## src/rtl/encoder_job_scheduler.sv

```systemverilog
// Round-robin scheduler that time-shares the encoder round core between requesters.
// Optional watchdog abort of a hung core is built when WATCHDOG_EN is defined.
module encoder_job_scheduler #(
  parameter int NREQ    = 2,
  parameter int NWORDS  = 25,
  parameter int AW      = 5,
  parameter int TIMEOUT = 64
) (
  input  logic                      clk,
  input  logic                      rst,
  input  logic [NREQ-1:0]           req,
  output logic [NREQ-1:0]           gnt,
  output logic [NREQ-1:0]           done,
  output logic [$clog2(NREQ)-1:0]   owner,
  output logic                      ld_we,
  output logic [AW-1:0]             ld_addr,
  output logic                      core_start,
  input  logic                      core_ready,
  output logic                      rd_en,
  output logic [AW-1:0]             rd_addr,
  output logic                      rd_valid,
  output logic                      err
);

  localparam int OW = $clog2(NREQ);
  localparam logic [AW-1:0] LAST_WORD = AW'(NWORDS - 1);

  if ((2 ** AW) < NWORDS) begin : g_chk_aw
    $error("AW too narrow for NWORDS");
  end
  if (TIMEOUT < 2) begin : g_chk_timeout
    $error("TIMEOUT must be at least 2");
  end

  typedef enum logic [2:0] {
    IDLE, LOAD, START, WAIT_BUSY, WAIT_DONE, UNLOAD, RELEASE
  } state_t;

  state_t          state_q, state_d;
  logic [OW-1:0]   owner_q, owner_d;
  logic [OW-1:0]   last_q, last_d;
  logic [AW-1:0]   cnt_q, cnt_d;
  logic            rd_valid_q;
  logic [OW:0]     pick;

`ifdef WATCHDOG_EN
  localparam int WW = $clog2(TIMEOUT + 1);
  localparam logic [WW-1:0] WDOG_LAST = WW'(TIMEOUT - 1);
  logic [WW-1:0]   wdog_q, wdog_d;
`endif

  // First requester strictly after the last owner, scanning circularly.
  function automatic logic [OW:0] rr_pick(input logic [NREQ-1:0] r,
                                          input logic [OW-1:0]   last);
    logic [OW:0]   res;
    logic [OW-1:0] c;
    res = '0;
    c   = last;
    for (int i = 0; i < NREQ; i++) begin
      c = (c == OW'(NREQ - 1)) ? '0 : c + 1'b1;
      if (!res[OW] && r[c]) res = {1'b1, c};
    end
    return res;
  endfunction

  assign pick = rr_pick(req, last_q);

  always_comb begin
    state_d    = state_q;
    owner_d    = owner_q;
    last_d     = last_q;
    cnt_d      = cnt_q;
    gnt        = '0;
    done       = '0;
    ld_we      = 1'b0;
    ld_addr    = '0;
    core_start = 1'b0;
    rd_en      = 1'b0;
    rd_addr    = '0;
    err        = 1'b0;
`ifdef WATCHDOG_EN
    wdog_d     = wdog_q;
`endif
    if (state_q != IDLE) gnt[owner_q] = 1'b1;

    case (state_q)
      IDLE: begin
        if (pick[OW] && core_ready) begin
          owner_d = pick[OW-1:0];
          cnt_d   = '0;
          state_d = LOAD;
        end
      end
      LOAD: begin
        ld_we   = 1'b1;
        ld_addr = cnt_q;
        if (cnt_q == LAST_WORD) state_d = START;
        else                    cnt_d   = cnt_q + 1'b1;
      end
      START: begin
        core_start = 1'b1;
        state_d    = WAIT_BUSY;
`ifdef WATCHDOG_EN
        wdog_d     = '0;
`endif
      end
      WAIT_BUSY: begin
        if (!core_ready) state_d = WAIT_DONE;
      end
      WAIT_DONE: begin
        if (core_ready) begin
          cnt_d   = '0;
          state_d = UNLOAD;
        end
      end
      UNLOAD: begin
        rd_en   = 1'b1;
        rd_addr = cnt_q;
        if (cnt_q == LAST_WORD) state_d = RELEASE;
        else                    cnt_d   = cnt_q + 1'b1;
      end
      RELEASE: begin
        done[owner_q] = 1'b1;
        last_d        = owner_q;
        state_d       = IDLE;
      end
      default: state_d = IDLE;
    endcase

`ifdef WATCHDOG_EN
    // A hung core is abandoned: the owner still gets done, flagged by err.
    if (state_q == WAIT_BUSY || state_q == WAIT_DONE) begin
      wdog_d = wdog_q + 1'b1;
      if (wdog_q == WDOG_LAST) begin
        err           = 1'b1;
        done[owner_q] = 1'b1;
        last_d        = owner_q;
        state_d       = IDLE;
      end
    end
`endif
  end

  always_ff @(posedge clk or posedge rst) begin
    if (rst) begin
      state_q    <= IDLE;
      owner_q    <= '0;
      last_q     <= OW'(NREQ - 1);
      cnt_q      <= '0;
      rd_valid_q <= 1'b0;
`ifdef WATCHDOG_EN
      wdog_q     <= '0;
`endif
    end else begin
      state_q    <= state_d;
      owner_q    <= owner_d;
      last_q     <= last_d;
      cnt_q      <= cnt_d;
      rd_valid_q <= rd_en;
`ifdef WATCHDOG_EN
      wdog_q     <= wdog_d;
`endif
    end
  end

  assign owner    = owner_q;
  assign rd_valid = rd_valid_q;

endmodule

```

## config.mk

```make
export PLATFORM = asap7
export DESIGN_NAME = encoder_job_scheduler
export DESIGN_NICKNAME = d
export VERILOG_FILES = /design/src/rtl/encoder_job_scheduler.sv
export SDC_FILE = /design/constraint.sdc
export NUM_CORES = 1
export LEC_CHECK = 0
export BUFFER_PORTS_ARGS = -buffer_cell BUFx4_ASAP7_75t_R
export CORE_AREA = 1.2 1.2 7.7 7.9
export CORNER = BC
export CTS_CLUSTER_SIZE = 24
export DETAILED_ROUTE_END_ITERATION = 6
export DIE_AREA = 0 0 8.9 9.1
export PLACE_DENSITY = 0.56
export SLEW_MARGIN = 20
export SYNTH_ARGS = -nofsm -noshare
export SYNTH_HDL_FRONTEND = slang
export SYNTH_SLANG_ARGS = --single-unit
```

## constraint.sdc

```tcl
# times in ps, capacitances in fF
create_clock -name clk -period 230 [get_ports clk]
set_input_delay 34.5 -clock clk [delete_from_list [all_inputs] [get_ports clk]]
set_output_delay 34.5 -clock clk [all_outputs]
set_load 0.5 [all_outputs]
```

== Word-level counts from Yosys, hierarchy flattened ==
Cells that the tools add are included.
W data, S select, Z words.

* Bits in registers: 11

* Reduce and logical (&&, ||, !) cells: 11
* Order comparisons: 4
* Add/sub/neg operators: 3
* Eq/ne operators: 13
* Muxes and demuxes: 27

{| class="wikitable"
|+ Operators with widths
! operator !! number
|-
| $mux W5 || 5
|-
| $pmux W3 S6 || 1
|-
| $mux W3 || 5
|-
| $pmux W5 S3 || 1
|-
| $ne A2 B2 Y1 const B || 6
|-
| $mux W1 || 10
|-
| $eq A3 B3 Y1 const B || 3
|-
| $mux W2 || 4
|-
| $eq A3 B2 Y1 const B || 2
|-
| $lt A1 B2 Y1 const B || 3
|-
| $reduce_bool A3 Y1 || 2
|-
| $add A5 B1 Y5 const B || 1
|-
| $eq A5 B5 Y1 const B || 1
|-
| $reduce_and A5 Y1 || 1
|-
| $reduce_and A4 Y1 || 1
|-
| $eq A3 B1 Y1 const B || 1
|-
| $logic_and A1 B1 Y1 || 3
|-
| $logic_not A3 Y1 || 1
|-
| $add A1 B1 Y1 const B || 2
|-
| $reduce_and A2 Y1 || 1
|-
| $reduce_or A2 Y1 || 1
|-
| $demux W1 S1 || 1
|-
| $ge A1 B1 Y1 const B || 1
|-
| $logic_not A1 Y1 || 1
|}

== Logic depth before layout (Yosys ltp) ==
Gate-level depths: netlist of run 1.

* Word-level depth: 11
* Depth in mapped cells: 5

== Least setup slack after synthesis of run 1 ==
No wires, ideal clock.

* Path kind: reg-to-output
* Start: register state_q[1]
* End: output rd_en
* Arrival time: 115.0 ps
* Required time: 195.5 ps
* Setup slack: 80.5 ps
* Cell stages (with the launch flop): 6
* Path through: DFFASRHQNx1 > BUFx6f > INVx4 > OR3x1 > BUFx2 > INVx1

* Longest elaborated chain between the ends: 2

{| class="wikitable"
|+ Ends and longest elaborated chain
! what !! line !! text
|-
| start, declared || 39 || <nowiki>state_t state_q, state_d;</nowiki>
|-
| start signal, assigned || 155 || <nowiki>state_q <= state_d;</nowiki>
|-
| $eq A3 B3 Y1 || 86 || <nowiki>case (state_q)</nowiki>
|-
| $mux W1 || 86 ||
|-
| end, declared || 19 || <nowiki>output logic rd_en,</nowiki>
|}

No other way between the ends.

== Worst setup path after layout of run 1 ==
* Start: register state_q[1]
* End: output done[0]

* Longest elaborated chain between the ends: 2

{| class="wikitable"
|+ Ends and longest elaborated chain
! what !! line !! text
|-
| $eq A3 B3 Y1 || 86 ||
|-
| $mux W2 || 86 ||
|-
| end, declared || 13 || <nowiki>output logic [NREQ-1:0] done,</nowiki>
|}

No other way between the ends.

==> reports/qor.csv, run 1 <==
metric;value;unit
yosysTopAreaCell;DFFASRHQNx1;
critPathMaxStageDelay;51;ps
clock_skew;1.95;ps
synth_seq_cells;11;
critPathLaunchType;flop;
die-height;9.10;microns
cp_slowest_cell;DFFASRHQNx1;
ir_drop;0.00411;V
hpwl;187;microns
rsz0062_at_grt;false;
hp-class;input pin to async pin;
nets;128;
p_leak;8.40;nW
place_area;15.2;sq um
tns;0;ps
rows;24;
core_area;41.6;sq um
ys.flop_type;DFFASRHQNx1;
postSynthCellCount;92;
async_reset_ff_frac;1.00;
clkLatencyLatePin;29;ps
tightestPinTransition;70.3;ps
fillers;213;
syn_area;12.0;sq um
yosys.area.top_type_share;0.349;
synth_commonest_cells;14 x NOR2x1, 11 x DFFASRHQNx1, 10 x INVx1;
port-buffer-count;23;
cts_setup_buffers;0;
start_util;0.287;
setup_violations;0;
yosysSeqAreaShare;0.349;
synth.most_common_cell;NOR2x1;
drt-total-wl;225;microns
clockBufferDepth;2;
timing.fmax;4890;MHz
antenna_cells;0;
ctsHoldBuffers;0;
grt_max_degree;12;
drtIter0Drc;12;
drc;0;
drv_slew;0;
grt_pass1_vias;837;
numCtsBuffers;3;
antenna_left;0;
cp.required;196;ps
clock_sinks;11;
powerDensity;36900;nW/um^2
path_max_fanout;9;
top_level_ports;25;
ys_types;31;
cp-end-kind;output pin;
period_needed;204;ps
cts_tree;done;
cp_cell_sequence;BUFx3 -> OR3x1 -> NOR2x2 -> BUFx4;
final_hold_viol_count;0;
relSlewSlack;0.780;
avgSynthCellArea;0.130;sq um
cts-root-buf;BUFx2;
min_period_over_period;0.889;
ys_top_cells_by_area;DFFASRHQNx1 35%, NOR2x1 10%, BUFx6f 7.3%, INVx1 3.7%, OR3x1 3.7%;
grt_pass1_wl;375;microns
vias_per_cell;4.95;
htree_levels;1;
drive_gt1_frac;0.410;
die_x;8.90;microns
worstSetupPathType;flop to output pin;
final_cell_area;15.5;sq um
grt_usage;0.0365;
finalWeightedCongestion;0.479;
status;finished, final reports clean;
path_delay_family;flip-flops;
wl_per_cell;1.32;microns
cp.buffers_inverters;2;
dr.pass1.iters;2;
maxCapViolations;0;
p_total;0.572;mW
gr-total-overflow;0;
syn_to_final_growth;29.9;%
vias;841;
arrival;170;ps
yosysWarnings;1;
clk_pin_slew;15;ps
dieArea;81.0;sq um
ctsResizeCount;0;
-- registers in the layout (all words and copies together), names as in the netlist --
register  flops
owner         1
last_q        1
state_q       3
rd_valid      1
cnt_q         5
-- cells by family after synthesis --
group	after synthesis	synth area share
and+or+nand+nor	39	0.315
buffers and inverters	22	0.149
AOI/OAI and AO/OA	16	0.154
DFF	11	0.349
xor gates and xnor gates	2	0.0268
other	2	0.00732
-- final cells by class --
cell class	count	area, sq um	share of cell area
clock buffers	4	0.292	0.0188
multi-input cells	57	5.92	0.381
inverters	12	0.612	0.0394
repair buffers	26	2.61	0.168
well taps	48	1.40	0.0901
flip-flops and latches	11	4.17	0.269
tie cells	12	0.525	0.0338
-- metrics by stage --
stage,util,hold slack (ps),instances,setup slack [ps]
global route,0.373,24.5,170,18.4
global placement,0.366,39.1,166,60.5
detailed placement,0.366,39.3,166,59.2
CTS,0.373,23.7,170,24.0
finish,0.373,23.1,170,25.6
floorplan,-,34.5,102,80.5
-- worst paths after layout --
path,from,to,slack (ps),depth (start not counted)
min reg2reg,last_q$_DFFE_PP1P_,last_q$_DFFE_PP1P_,39,1
min,rst,owner$_DFFE_PP0P_,23,2
max reg2reg,state_q[0]$_DFFE_PP0P_,cnt_q[2]$_DFFE_PP0P_,59,4
max in group asynchronous,rst,last_q$_DFFE_PP1P_,174,2
max,state_q[1]$_DFFE_PP0P_,done[0],26,4
min in group clk,req[0],owner$_DFFE_PP0P_,29,3
-- power by group --
group / total [mW] / switching [mW] / internal [mW]
combinational: 0.349 / 0.140 / 0.209
sequential: 0.177 / 0.0589 / 0.118
clock: 0.0465 / 0.0234 / 0.0231
-- per-layer routing --
layer	track usage	vias to the layer above	wire, microns	share of wire
M1	-	340	-	-
M2	0.0726	450	84	0.37
M3	0.0729	31	111	0.49
M4	0.00816	20	9	0.040
M5	0.0247	0	18	0.080
M6	0	0	0	0
M7	0	-	0	0
-- placed cells by master, fill, tap and decap left out, types with 2 or more instances in the layout --
cell	instances
BUFx4	23
NOR2x1	14
DFFASRHQNx1	11
TIEHIx1	11
INVx1	10
OR3x1	5
OR2x2	4
BUFx2	4
AND2x2	3
AO32x1	3
AND3x1	3
AOI21x1	3
BUFx3	3
INVx4	2
AO21x1	2
OAI21x1	2
AO22x1	2
XOR2x2	2
NAND2x1	2
-- worst register-to-register path, stage delays in order, from the launching register on --
cell         delay [ps]
DFFASRHQNx1          58
BUFx3                27
OR4x2                33
XOR2x2               25
AND2x2               14
Note: power is estimated with default switching activity, not from simulation.
==> run 2, diff against run 1 <==
Settings changed: RECOVER_POWER set to 50.
==> reports/qor.csv, run 2 (synthesis results as in run 1) <==
metric;value;unit;change
cp.required;196;ps;about the same
cts_setup_buffers;0;;unchanged
cp-end-kind;output pin;;
cp.buffers_inverters;3;;+1
p_leak;8.29;nW;-1.3%
wl_m2;84;microns;unchanged
min_period_over_period;0.912;;+0.0228
drv_slew;0;;unchanged
die-height;9.10;microns;unchanged
antenna_cells;0;;unchanged
hpwl;187;microns;unchanged
setup_violations;0;;unchanged
reg_top3;cnt_q x5, state_q x3;;
relSlewSlack;0.780;;about the same
drc;0;;unchanged
cp_common_cell;INVx1;;
crit_end;rd_en;;
period_needed;210;ps;+5.24 ps
final_common_cell;BUFx4;;
wl_per_cell;1.32;microns;unchanged
vias_per_cell;4.96;;+0.24%
grt_max_degree;12;;unchanged
dieArea;81.0;sq um;unchanged
final_hold_viol_count;0;;unchanged
drtIter0Drc;13;;+1
port-buffer-count;23;;unchanged
rr_endpoint;cnt_q[2]$_DFFE_PP0P_;;
antenna_left;0;;unchanged
status;finished, final reports clean;;
grt_pass1_vias;837;;unchanged
rsz0062_at_grt;false;;
tightestPinTransition;70.3;ps;-0.0146 ps
clockBufferDepth;2;;unchanged
syn_to_final_growth;29.3;%;
clkLatencyLatePin;29;ps;about the same
finalWeightedCongestion;0.479;;unchanged
ir_drop;0.00410;V;-0.17%
clock_skew;1.80;ps;-0.154 ps
cp_slowest_cell;DFFASRHQNx1;;
htree_levels;1;;unchanged
crit_start;state_q[1]$_DFFE_PP0P_;;
path_max_fanout;7;;-2
layout_common_cells;23 x BUFx4, 14 x NOR2x1, 11 x INVx1, 11 x DFFASRHQNx1, 11 x TIEHIx1;;
core_area;41.6;sq um;unchanged
ctsResizeCount;0;;unchanged
rrSetupSlack;56;ps;-4 ps
cp_cell_sequence;INVx1 -> OR3x1 -> INVx1 -> BUFx4;;
powerDensity;36800;nW/um^2;-0.18%
top_level_ports;25;;unchanged
grt_pass1_wl;375;microns;unchanged
m4WireLength;10;microns;+11%
p_total;0.569;mW;-0.65%
r2r_cells;4;;unchanged
ctsHoldBuffers;0;;unchanged
clk_pin_slew;15;ps;about the same
r2r-start;state_q[0]$_DFFE_PP0P_;;
path_delay_family;buffers and inverters;;
top_register;cnt_q;;
fin_util;0.371;;-0.00175
tns;0;ps;unchanged
clock_sinks;11;;unchanged
drive_gt1_frac;0.402;;-0.00820
critPathMaxStageDelay;43;ps;-8 ps
vias;843;;+0.24%
gr-total-overflow;0;;unchanged
critPathLaunchType;flop;;
grt_usage;0.0365;;unchanged
timing.fmax;4770;MHz;-2.5%
dr.pass1.iters;2;;unchanged
worstSetupPathType;flop to output pin;;
drt-total-wl;225;microns;unchanged
numCtsBuffers;3;;unchanged
cts_tree;done;;
cts-root-buf;BUFx2;;
largest_reg_flops;5;;unchanged
start_util;0.287;;unchanged
maxCapViolations;0;;unchanged
die_x;8.90;microns;unchanged
path_depth;4;;unchanged
wl_m3;111;microns;unchanged
arrival;175;ps;+5 ps
nets;128;;unchanged
hp-class;input pin to async pin;;
rows;24;;unchanged
[run 2: changes by cell type in the layout (fill, tap and decap cells not counted)]
cell / delta
INVx4: -1
BUFx2: +2
BUFx3: -2
INVx1: +1
[run 2: how the worst min path moves through the flow]
| stage | start | end | slack (ps) | cells past startpoint |
|---|---|---|---|---|
| final | rst | owner$_DFFE_PP0P_ | 23 | 2 |
| after global routing | rst | owner$_DFFE_PP0P_ | 24 | 2 |
| after CTS | rst | owner$_DFFE_PP0P_ | 24 | 2 |
| after global placement | last_q$_DFFE_PP1P_ | last_q$_DFFE_PP1P_ | 39 | 1 |
| after detailed placement | last_q$_DFFE_PP1P_ | last_q$_DFFE_PP1P_ | 39 | 1 |
| after floorplan | rst | cnt_q[0]$_DFFE_PP0P_ | 35 | 1 |
[run 2: worst register-to-register path: cells and delay by family, from the launching register on]
family	cells	stage delay, ps
XOR/XNOR	1	25
buffers and inverters	1	30
flip-flops	1	58
AND/OR/NAND/NOR	2	48
[run 2: report_power, final]
group | switching, mW | internal (mW) | leakage (nW)
combinational | 0.140 | 0.206 | 6.86
clock | 0.0232 | 0.0230 | 0.174
sequential | 0.0580 | 0.118 | 1.26
total | 0.222 | 0.347 | 8.29
[run 2: cell type report]
| class | count | area (sq um) |
|---|---|---|
| Clock buffer | 4 | 0.292 |
| Tap cell | 48 | 1.40 |
| Fill cell | 217 | 26.2 |
| Timing Repair Buffer | 26 | 2.58 |
| Sequential cell | 11 | 4.17 |
| Multi-Input combinational cell | 57 | 5.92 |
| Tie cell | 12 | 0.525 |
| Inverter | 12 | 0.569 |
[run 2: per-layer routing]
metal | GRT usage | vias up | part of all wire
M3 | 0.0729 | 31 | 0.49
M7 | 0 | - | 0
M5 | 0.0247 | 0 | 0.080
M4 | 0.00816 | 20 | 0.044
M6 | 0 | 0 | 0
M1 | - | 340 | -
M2 | 0.0726 | 452 | 0.37
[run 2: through the flow]
step / setup slack (ps) / hold slack, ps / area (sq um) / std cells
after floorplan: 80.5 / 34.5 / 12.4 / 102
after global placement: 60.5 / 39.1 / 15.2 / 166
after CTS: 24.0 / 23.7 / 15.5 / 170
final: 20.3 / 23.3 / 15.5 / 170
after global routing: 11.7 / 24.5 / 15.5 / 170
after detailed placement: 59.2 / 39.3 / 15.2 / 166
==> run 3, diff against run 2 <==
Settings changed: REMOVE_ABC_BUFFERS set to 1.
==> reports/qor.csv, run 3 (synthesis results as in run 1) <==
metric;value;unit;change
wl_per_cell;1.40;microns;+6.0%
use_m2;0.0844;;+0.0119
tightestPinTransition;75.7;ps;+5.45 ps
top_level_ports;25;;unchanged
die-height;9.10;microns;unchanged
nets;127;;-0.78%
setup_violations;0;;unchanged
path_max_fanout;11;;+4
largest_reg_flops;5;;unchanged
grt_use_m3;0.0721;;-0.000810
maxCapViolations;0;;unchanged
grt-busiest-layer;M2;;
ctsHoldBuffers;0;;unchanged
start_util;0.287;;unchanged
drv_slew;0;;unchanged
clockBufferDepth;2;;unchanged
die_x;8.90;microns;unchanged
clk_pin_slew;16;ps;about the same
grt_usage;0.0379;;+0.00146
syn_to_final_growth;29.1;%;about the same
grt_pass1_vias;788;;-5.9%
dr.pass1.iters;2;;unchanged
timing.fmax;4510;MHz;-5.4%
grt_pass1_wl;375;microns;unchanged
critPathLaunchType;flop;;
top_register;cnt_q;;
worstSetupPathType;flop to output pin;;
drtIter0Drc;10;;-3
vias_per_cell;4.98;;+0.47%
reg_top3;cnt_q x5, state_q x3;;
rrSetupSlack;59;ps;+4 ps
tns;0;ps;unchanged
antenna_left;0;;unchanged
cts_setup_buffers;0;;unchanged
finalWeightedCongestion;0.485;;+1.2%
core_area;41.6;sq um;unchanged
r2r_cells;3;;-1
layout_common_cells;23 x BUFx4, 14 x NOR2x1, 11 x DFFASRHQNx1, 11 x TIEHIx1, 10 x INVx1;;
holdWs;24.4;ps;+1.07 ps
status;finished, final reports clean;;
rows;24;;unchanged
grt_max_degree;12;;unchanged
htree_levels;1;;unchanged
cp.required;196;ps;about the same
m4_usage;0.0163;;+0.00816
vias;842;;-0.12%
powerDensity;37100;nW/um^2;+0.73%
ir_drop;0.00408;V;-0.40%
gr-total-overflow;0;;unchanged
ctsResizeCount;0;;unchanged
arrival;187;ps;+12 ps
drc;0;;unchanged
fillers;239;;+10%
final_common_cell;BUFx4;;
crit_start;state_q[0]$_DFFE_PP0P_;;
dieArea;81.0;sq um;unchanged
antenna_cells;0;;unchanged
cp-end-kind;output pin;;
port-buffer-count;23;;unchanged
drive_gt1_frac;0.405;;+0.00332
clock_sinks;11;;unchanged
final_hold_viol_count;0;;unchanged
hp-class;input pin to async pin;;
period_needed;222;ps;+12.0 ps
relSlewSlack;0.763;;-0.0170
rr_endpoint;cnt_q[2]$_DFFE_PP0P_;;
clkLatencyLatePin;30;ps;about the same
numCtsBuffers;3;;unchanged
clock_skew;1.67;ps;-0.130 ps
rsz0062_at_grt;false;;
drt-total-wl;237;microns;+5.3%
hpwl;191;microns;+2.0%
r2r-start;state_q[0]$_DFFE_PP0P_;;
p_leak;8.30;nW;+0.20%
min_period_over_period;0.964;;+0.0521
crit_end;rd_en;;
cts-root-buf;BUFx2;;
cts_tree;done;;
## run 3: how the worst min path moves through the flow
stage / depth (start not counted) / end / slack, ps / from
6_report: 2 / rd_valid$_DFF_PP0_ / 24 / rst
5_1_grt: 2 / rd_valid$_DFF_PP0_ / 25 / rst
4_1_cts: 2 / rd_valid$_DFF_PP0_ / 25 / rst
3_5_place_dp: 1 / last_q$_DFFE_PP1P_ / 40 / last_q$_DFFE_PP1P_
3_3_place_gp: 1 / last_q$_DFFE_PP1P_ / 40 / last_q$_DFFE_PP1P_
2_1_floorplan: 1 / cnt_q[0]$_DFFE_PP0P_ / 35 / rst
## run 3: through the flow
stage	cell area [sq um]	power [mW]	util	worst slack (ps)	cells
floorplan	11.2	0.392	-	63.9	92
finish	15.4	0.572	0.371	8.33	169
global route	15.4	0.598	0.371	0.765	169
global placement	15.1	0.526	0.364	46.8	165
detailed placement	15.1	0.530	0.364	42.2	165
CTS	15.4	0.577	0.371	7.47	169
## run 3: cell type report
cell class | instances | area [sq um] | share of cell area
multi-input combinational | 57 | 5.92 | 0.383
sequential | 11 | 4.17 | 0.270
timing repair buffer | 25 | 2.52 | 0.163
tap | 48 | 1.40 | 0.0907
inverter | 12 | 0.612 | 0.0397
tie | 12 | 0.525 | 0.0340
clock buffer | 4 | 0.292 | 0.0189
## run 3: critical path, stage by stage (launching register included)
cell and delay (ps):
DFFASRHQNx1 72, OR3x1 47, INVx1 16, BUFx4 20
## run 3: metal layers
metal	share of wire	routed length, microns	up-vias
M7	0	0	-
M6	0	0	0
M5	0.021	5	0
M4	0.068	16	7
M3	0.47	111	35
M2	0.43	103	462
M1	-	-	338
## run 3: power by group
part	switching (mW)	internal (mW)
Sequential	0.0655	0.118
Clock	0.0251	0.0231
Combinational	0.134	0.206
